$ cat config.mk
export PLATFORM = asap7
export DESIGN_NAME = wb_slave_decoder
export DESIGN_NICKNAME = d
export VERILOG_FILES = /design/src/rtl/wb_pkg.sv /design/src/rtl/wb_timeout.sv /design/src/rtl/wb_slave_decoder.sv
export SDC_FILE = /design/constraint.sdc
export NUM_CORES = 1
export LEC_CHECK = 0
export ABC_AREA = 1
export ABC_CLOCK_PERIOD_IN_PS = 292
export BUFFER_PORTS_ARGS = -buffer_cell BUFx2_ASAP7_75t_R
export CORE_MARGIN = 2
export CORE_UTILIZATION = 45
export CORNER = BC
export DETAILED_ROUTE_END_ITERATION = 10
export PLACE_DENSITY = 0.81
export SETUP_SLACK_MARGIN = 10.0
export SYNTH_ARGS = -nofsm -noshare
export SYNTH_HDL_FRONTEND = slang
export SYNTH_SLANG_ARGS = --single-unit
$ cat constraint.sdc
# times in ps, capacitances in fF
create_clock -name wb_clk_i -period 292 [get_ports wb_clk_i]
set_input_delay 43.8 -clock wb_clk_i [delete_from_list [all_inputs] [get_ports wb_clk_i]]
set_output_delay 43.8 -clock wb_clk_i [all_outputs]
set_load 1 [all_outputs]
$ cat src/rtl/wb_pkg.sv
// wb_pkg: shared FSM state encoding, error read-data constant and select-width helper for the Wishbone decoder
package wb_pkg;
  typedef enum logic [1:0] {IDLE = 2'd0, ACTIVE = 2'd1, RESP = 2'd2, HOLD = 2'd3} state_t;
  localparam logic [63:0] ERR_DATA = '1;
  function automatic int sel_w(input int n);
    return (n <= 2) ? 1 : $clog2(n);
  endfunction
endpackage

$ cat src/rtl/wb_timeout.sv
// wb_timeout: reusable ack-timeout counter; load clears, enable counts, expired flags TIMEOUT-1 reached
module wb_timeout #(
  parameter int TIMEOUT = 16
) (
  input  logic clk,
  input  logic rst_n,
  input  logic load,
  input  logic enable,
  output logic expired
);
  logic [7:0] cnt;
  always_ff @(posedge clk or negedge rst_n)
    if (!rst_n) cnt <= '0;
    else if (load) cnt <= '0;
    else if (enable) cnt <= cnt + 8'd1;
  assign expired = cnt == 8'(TIMEOUT - 1);
endmodule

$ cat src/rtl/wb_slave_decoder.sv
// wb_slave_decoder: Wishbone master port (wb_*) fanned out to NUM_SLAVES one-hot slave ports (wbs_*) with timeout, unmapped-error and err_count/err_irq reporting
module wb_slave_decoder
  import wb_pkg::*;
#(
  parameter int NUM_SLAVES = 2,
  parameter int SLAVE_AW   = 4,
  parameter int DW         = 8,
  parameter int TIMEOUT    = 16,
  localparam int SEL_W     = sel_w(NUM_SLAVES)
) (
  input  logic                     wb_clk_i,
  input  logic                     wb_rst_n,
  input  logic                     wb_cyc_i,
  input  logic                     wb_stb_i,
  input  logic                     wb_we_i,
  input  logic [SEL_W+SLAVE_AW-1:0] wb_adr_i,
  input  logic [DW-1:0]            wb_dat_i,
  output logic [DW-1:0]            wb_dat_o,
  output logic                     wb_ack_o,
  output logic                     wb_err_o,
  output logic [NUM_SLAVES-1:0]    wbs_cyc_o,
  output logic [NUM_SLAVES-1:0]    wbs_stb_o,
  output logic                     wbs_we_o,
  output logic [SLAVE_AW-1:0]      wbs_adr_o,
  output logic [DW-1:0]            wbs_dat_o,
  input  logic [NUM_SLAVES*DW-1:0] wbs_dat_i,
  input  logic [NUM_SLAVES-1:0]    wbs_ack_i,
  output logic [7:0]               err_count,
  output logic                     err_irq
);
  state_t state;
  logic [SEL_W-1:0] idx, req_idx;
  logic [NUM_SLAVES-1:0] oh;
  logic sel_ack, hit, clr, req, expired;
  logic [DW-1:0] sel_dat;
  logic [7:0] cnt_inc;
  assign req_idx = wb_adr_i[SEL_W+SLAVE_AW-1 -: SEL_W];
  assign req = wb_cyc_i && wb_stb_i;
  assign hit = int'(req_idx) < NUM_SLAVES;
  // the first unused index doubles as a write-only "clear error counter" register at offset 0
  assign clr = (NUM_SLAVES < (1 << SEL_W)) && int'(req_idx) == NUM_SLAVES && wb_we_i && wb_adr_i[SLAVE_AW-1:0] == '0;
  assign cnt_inc = err_count == 8'hFF ? 8'hFF : err_count + 8'd1;
  always_comb begin
    oh = '0;
    sel_ack = 1'b0;
    sel_dat = '0;
    for (int i = 0; i < NUM_SLAVES; i++) begin
      oh[i] = req_idx == SEL_W'(i);
      sel_ack = idx == SEL_W'(i) ? wbs_ack_i[i] : sel_ack;
      sel_dat = idx == SEL_W'(i) ? wbs_dat_i[i*DW +: DW] : sel_dat;
    end
  end
  wb_timeout #(.TIMEOUT(TIMEOUT)) u_timeout (
    .clk(wb_clk_i),
    .rst_n(wb_rst_n),
    .load(state == IDLE && req && hit),
    .enable(state == ACTIVE),
    .expired(expired)
  );
  always_ff @(posedge wb_clk_i or negedge wb_rst_n)
    if (!wb_rst_n) begin
      state <= IDLE;
      idx <= '0;
      wbs_we_o <= 1'b0;
      wbs_adr_o <= '0;
      wbs_dat_o <= '0;
      wbs_cyc_o <= '0;
      wbs_stb_o <= '0;
      wb_ack_o <= 1'b0;
      wb_err_o <= 1'b0;
      wb_dat_o <= '0;
      err_count <= '0;
      err_irq <= 1'b0;
    end else begin
      wb_ack_o <= 1'b0;
      wb_err_o <= 1'b0;
      case (state)
        IDLE:
          if (req) begin
            idx <= req_idx;
            wbs_we_o <= wb_we_i;
            wbs_adr_o <= wb_adr_i[SLAVE_AW-1:0];
            wbs_dat_o <= wb_dat_i;
            if (hit) begin
              state <= ACTIVE;
              wbs_cyc_o <= oh;
              wbs_stb_o <= oh;
            end else if (clr) begin
              state <= RESP;
              wb_ack_o <= 1'b1;
              err_count <= '0;
              err_irq <= 1'b0;
            end else begin
              state <= RESP;
              wb_err_o <= 1'b1;
              wb_dat_o <= ERR_DATA[DW-1:0];
              err_count <= cnt_inc;
              err_irq <= 1'b1;
            end
          end
        ACTIVE:
          if (!wb_cyc_i) begin
            state <= IDLE;
            wbs_cyc_o <= '0;
            wbs_stb_o <= '0;
          end else if (sel_ack) begin
            state <= RESP;
            wb_ack_o <= 1'b1;
            wb_dat_o <= sel_dat;
            wbs_cyc_o <= '0;
            wbs_stb_o <= '0;
          end else if (expired) begin
            state <= RESP;
            wb_err_o <= 1'b1;
            wb_dat_o <= ERR_DATA[DW-1:0];
            err_count <= cnt_inc;
            err_irq <= 1'b1;
            wbs_cyc_o <= '0;
            wbs_stb_o <= '0;
          end
        RESP: state <= HOLD;
        HOLD: state <= wb_stb_i ? HOLD : IDLE;
        default: state <= IDLE;
      endcase
    end
endmodule
### Yosys cells after proc, flatten, opt, wreduce, memory -nomap -nowiden

Cells that the tools add are included.

| storage, ports and cells | value |
|---|---|
| output and inout bits | 36 |
| input bits | 36 |
| flip-flop bits (word level) | 45 |

| cells by class | value |
|---|---|
| add/sub/neg operators | 2 |
| reductions and logical operators | 11 |
| eq/ne operators | 7 |
| multiplexer cells | 25 |
| bitwise gates (word level) | 2 |

Operators by type and width:

| kind | number |
|---|---|
| two-way mux 8 bit | 6 |
| two-way mux 2 bit | 9 |
| adder 8 x 1 -> 8 bit (second input constant) | 2 |
| == test 8 x 4 -> 1 bit (second input constant) | 1 |
| == test 8 bit (second input constant) | 1 |
| two-way mux 1 bit | 8 |
| case mux 2 bit (4 select lines) | 1 |
| AND reduction 3 bit | 2 |
| nonzero test 2 bit | 3 |
| == test 2 bit (second input constant) | 2 |
| != test 4 bit (second input constant) | 1 |
| case mux 2 bit (2 select lines) | 1 |
| AND reduction 2 bit | 2 |
| AND reduction 4 bit | 1 |
| == test 2 x 1 -> 1 bit (second input constant) | 1 |
| logical AND 1 bit | 2 |
| zero test 2 bit | 1 |
| != test 2 bit (second input constant) | 1 |
| inverter 1 bit | 2 |

### Logic depth before layout (Yosys ltp)

| logic depth | value |
|---|---|
| depth after elaboration | 5 |
| gate-level depth with buffers | 8 |

### By module

Synthesis repeated with hierarchy kept, for this count alone.

| second synthesis, totals | value |
|---|---|
| cells, all modules | 264 |
| area, all modules | 37.835 um^2 |

Modules (own cells, without submodules):

| module | instances | seq. area each (um^2) | cells each | area an instance (um^2) |
|---|---|---|---|---|
| wb_slave_decoder | 1 | 14.026 | 216 | 30.895 |
| wb_timeout | 1 | 3.033 | 48 | 6.940 |

### Worst setup path after synthesis

No wires, ideal clock.

| path | value |
|---|---|
| path type | reg-to-reg |
| from | reg state[0] |
| to | reg state[1] |
| library setup time | 14.7 ps |
| required time | 277.3 ps |
| arrival time | 168.0 ps |
| period minus slack after synthesis | 182.8 ps |
| setup slack | 109.2 ps |
| stages on the path, launching flop included | 7 |
| buffers on the path | 0 |
| cells stage by stage | DFFASRHQNx1 > INVx4 > NAND2x2 > NOR2x2 > NAND2x2 > NAND2x2 > AO21x1 |

| between the ends | value |
|---|---|
| cells in the longest elaborated chain, start to end | 3 |
| elaborated cells on any way between the ends | 8 |

Ends and longest elaborated chain:

| item | line | text |
|---|---|---|
| start: declaration | wb_slave_decoder.sv:31 | `state_t state;` |
| start signal: assignment | wb_slave_decoder.sv:122 | `HOLD: state <= wb_stb_i ? HOLD : IDLE;` |
| == test 2 x 1 -> 1 bit / zero test 2 bit (equally long branches) | wb_slave_decoder.sv:77 | `case (state)` |
| != test 4 bit (no line) / != test 2 bit (equally long branches) | -- |  |
| AND reduction 2 bit (no line) | -- |  |

Parallel ways exist; a longest one is shown, timed or not.
A chain may end at the register's enable or synchronous reset.

### Final worst setup path

| path | value |
|---|---|
| from | reg idx |
| to | reg err_count[0] |

| between the ends | value |
|---|---|
| cells in the longest elaborated chain, start to end | 3 |

Ends and longest elaborated chain:

| item | line | text |
|---|---|---|
| start: declaration | wb_slave_decoder.sv:32 | `logic [SEL_W-1:0] idx, req_idx;` |
| start signal: assignment | wb_slave_decoder.sv:80 | `idx <= req_idx;` |
| two-way mux 1 bit | wb_slave_decoder.sv:49 | `sel_ack = idx == SEL_W'(i) ? wbs_ack_i[i] : sel_ack;` |
| inverter 1 bit (no line) | -- |  |
| AND reduction 4 bit (no line) | -- |  |
| end signal: assignment | wb_slave_decoder.sv:97 | `err_count <= cnt_inc;` |
| end signal: assignment | wb_slave_decoder.sv:116 | `err_count <= cnt_inc;` |
| end: declaration | wb_slave_decoder.sv:28 | `output logic [7:0] err_count,` |

Every way passes these cells.

==> reports/summary.log <==
[outcome] status complete, no violations
[placement] number of port buffers 71
[cells_and_area] non-filler cells in the finished layout 464
[timing] unrepaired setup endpoints after global routing false
[floorplanning] top-level I/O count 72
[timing] final number of hold-violating endpoints 0
[timing] fraction of the cycle the final worst path needs 0.7996
[worst_setup_path] destination of the worst register-to-register timing path err_count[0]
[floorplanning] initial standard-cell utilization of the core 0.4712
[timing] Final min period 233.5 ps
[cts] buffer type at the clock tree root BUFx2_ASAP7_75t_R
[cells_and_area] area growth from synthesis to layout 23.90%
[synthesis] mean cell area of the mapped netlist 0.1364 sq um
[timing] maximum clock skew at final layout 4.302 ps
[routing] Post-DRT Antenna Nets 0
[placement] routability congestion estimate from global placement 0.5724
[worst_setup_path] CP Launch Type flip-flop
[global_route] vias in the first global route 2624
[cts] number of H-tree branching levels 2
[global_route] pin count of the biggest net entering global routing 46
[synthesis] library cell with the largest summed area after synthesis DFFASRHQNx1_ASAP7_75t_R
[synthesis] synthesized instance count 281
[placement] number of cells in the design after placement 456
[floorplanning] placement row count 33
[synthesis] top area cells in the synthesized netlist DFFASRHQNx1_ASAP7_75t_R 45%, NOR2x1_ASAP7_75t_R 12%, OAI21x1_ASAP7_75t_R 6.1%
[global_route] global router's overall resource usage 0.05176
[routing] wire per inst 1.569 microns
[cts] TritonCTS clock tree done
[cts] number of hold buffers added after CTS 0
[worst_setup_path] critical path startpoint idx
[routing] count of unresolved DRC violations after routing 0
[synthesis] mapped cell area 38.32 sq um
[global_route] gr ovfl total 0
[cts] post-cts resize count 0
[routing] initial drt markers 87
[worst_setup_path] sort of element at the end of the critical path flip-flop
[worst_setup_path] WS Path Type reg2reg
[timing] actual transition at the worst max-transition pin 160.1 ps
[routing] via count 2603
[synthesis] top-area cell type share of the netlist area 0.4452
[timing] fmax 4283 MHz
[power_and_ir_drop] Design Power 0.0009285 W
[routing] 1st-pass router iterations 2
[synthesis] Main synth FF type DFFASRHQNx1_ASAP7_75t_R
[cells_and_area] sequential cell area in the final layout 17.06 sq um
[min_path] Hold Path End wbs_stb_o[0]
[cells_and_area] fillers 457
[power_and_ir_drop] total power density per cell area 19560 nW/um^2
[worst_setup_path] start of the worst register-to-register path idx
[synthesis] async set-or-reset flop fraction in the synthesized netlist 1.000
[cells_and_area] share of cells above drive strength 1 0.2915
[placement] half-perimeter wire length after detailed placement 614.8 microns
[worst_setup_path] required time of the critical path 320 ps
[cts] number of buffers inserted during clock tree synthesis 5
[floorplanning] width of the die 13.23 microns
[routing] average vias per placed instance 5.610
[floorplanning] overall die height 13.23 microns
[synthesis] sequential cell area fraction in the yosys report 0.4452
[min_path] hold-critical path depth 2
[synthesis] count of warnings emitted by yosys 1
[min_path] path category of the worst min-delay check in2reg
[worst_setup_path] worst setup slack for register-to-register paths 59 ps
[worst_setup_path] cell depth of the worst flop-to-flop path 7
[timing] Final setup violation count 0
[timing] Final Slew Violations 0
[floorplanning] DIE AREA 175.0 sq um
[cells_and_area] combined area of the multi-input logic cells 18.06 sq um
[cts] clock transition at the registers of the reported paths 31 ps
[cells_and_area] ant diodes 0
[cts] worst-skew pair later-pin latency 41 ps
[min_path] hold_sp wb_adr_i[4]
[cts] clock net sink count 45
[power_and_ir_drop] leakage component of the power 22.18 nW
[synthesis] Cell variety after synth 30
[cts] Post-CTS Setup Inserts 0
[routing] Post-Route WL 728 microns
[worst_setup_path] maximum fanout along the worst path 12
[floorplanning] standard cell core area 81.31 sq um
[cts] maximum clock path buffer count 2
[synthesis] total of flip-flops plus latches after synthesis 45
[worst_setup_path] CP arrival 261 ps
[cells_and_area] number of nets in the finished design 433
[timing] worst-case headroom to the max-slew limit 0.4998
[synthesis] most frequent cells after synthesis 53 x NOR2x1_ASAP7_75t_R, 51 x INVx1_ASAP7_75t_R, 45 x DFFASRHQNx1_ASAP7_75t_R
[synthesis] most numerous cell in the Yosys netlist NOR2x1_ASAP7_75t_R
[power_and_ir_drop] peak supply drop 0.005038 V
[run] maximum capacitance violations 0
[timing] setup tns final 0 ps
[global_route] global-route wire length before repair 1225 microns
metrics by stage:
stage                     worst slack [ps]  hold WS (ps)  instance area [sq um]  utilization
after floorplan                      109.2         26.90                  40.24            -
after CTS                            58.39         6.729                  47.47       0.5838
final                                58.51         7.482                  47.47       0.5838
after detailed placement             64.85         37.68                  46.73       0.5747
after global routing                 45.53         3.759                  47.47       0.5838
after global placement               70.63         37.38                  46.73       0.5747
flip-flops by register name, summed over array words and instances, names as in the netlist, 2 cells and up:
register,flops
err_count,8
wb_dat_o,8
wbs_stb_o,2
wbs_adr_o,4
wbs_dat_o,8
u_timeout.cnt,8
state,2
worst max path at each step:
stage	end	slack, ps
after CTS	err_count[0]	58
after global placement	err_count[0]	71
after detailed placement	err_count[0]	65
after global routing	err_count[0]	46
final	err_count[0]	59
after floorplan	state[1]	109
layer usage:
metal,part of all wire,track usage,wire length (microns),vias to the layer above
M1,-,-,-,1047
M2,0.35,0.1045,254,1373
M3,0.50,0.1056,362,139
M4,0.092,0.02294,67,44
M5,0.062,0.02006,45,0
M6,0,0,0,0
M7,0,0,0,-
layout make-up:
class	instances	area share
multi-input cells	174	0.3805
flip-flops and latches	45	0.3593
repair buffers	72	0.1109
inverters	54	0.05160
tie cells	45	0.04146
well taps	66	0.04054
clock buffers	6	0.01259
clock inverters	2	0.003071
kinds of logic after synthesis:
family / count (synthesis) / share of synthesized area
flip-flops: 45 / 0.4452
AO/OA/AOI/OAI: 63 / 0.1777
other: 1 / 0.001142
XOR/XNOR: 3 / 0.01256
AND/OR/NAND/NOR: 108 / 0.2812
buffers and inverters: 61 / 0.08219
layout by cell type (no fill, tap or decap):
master / instances
NOR2x1_ASAP7_75t_R: 53
TIEHIx1_ASAP7_75t_R: 45
OR4x1_ASAP7_75t_R: 1
AO21x1_ASAP7_75t_R: 23
BUFx2_ASAP7_75t_R: 76
OR2x2_ASAP7_75t_R: 1
AOI22x1_ASAP7_75t_R: 1
NOR3x1_ASAP7_75t_R: 3
NAND2x1_ASAP7_75t_R: 19
OR4x2_ASAP7_75t_R: 1
OR2x4_ASAP7_75t_R: 1
NAND3x2_ASAP7_75t_R: 1
BUFx3_ASAP7_75t_R: 1
AO32x1_ASAP7_75t_R: 1
OA22x2_ASAP7_75t_R: 1
NAND3x1_ASAP7_75t_R: 1
OAI22x1_ASAP7_75t_R: 2
OAI21x1_ASAP7_75t_R: 20
AND2x2_ASAP7_75t_R: 12
AO22x1_ASAP7_75t_R: 1
AOI21x1_ASAP7_75t_R: 14
INVx3_ASAP7_75t_R: 3
NAND2x2_ASAP7_75t_R: 8
INVx2_ASAP7_75t_R: 1
DFFASRHQNx1_ASAP7_75t_R: 45
BUFx12_ASAP7_75t_R: 1
AND3x1_ASAP7_75t_R: 2
INVx1_ASAP7_75t_R: 51
NOR2x2_ASAP7_75t_R: 5
INVx4_ASAP7_75t_R: 1
XOR2x2_ASAP7_75t_R: 3
report_power, final:
part	internal, W	total [W]	switching [W]	leakage, nW
combinational	0.000197	0.000416	0.000219	16.7
sequential	0.000306	0.000384	0.0000788	4.98
clock	0.0000506	0.000128	0.0000772	0.544
worst max-delay path: stages (launching register included):
cell                     delay (ps)
DFFASRHQNx1_ASAP7_75t_R          76
INVx3_ASAP7_75t_R                30
NAND2x1_ASAP7_75t_R              16
NAND2x2_ASAP7_75t_R              23
NOR2x1_ASAP7_75t_R               20
NAND2x1_ASAP7_75t_R              27
NOR2x1_ASAP7_75t_R               14
OAI21x1_ASAP7_75t_R              11
Power figures use the tool's default switching activity.
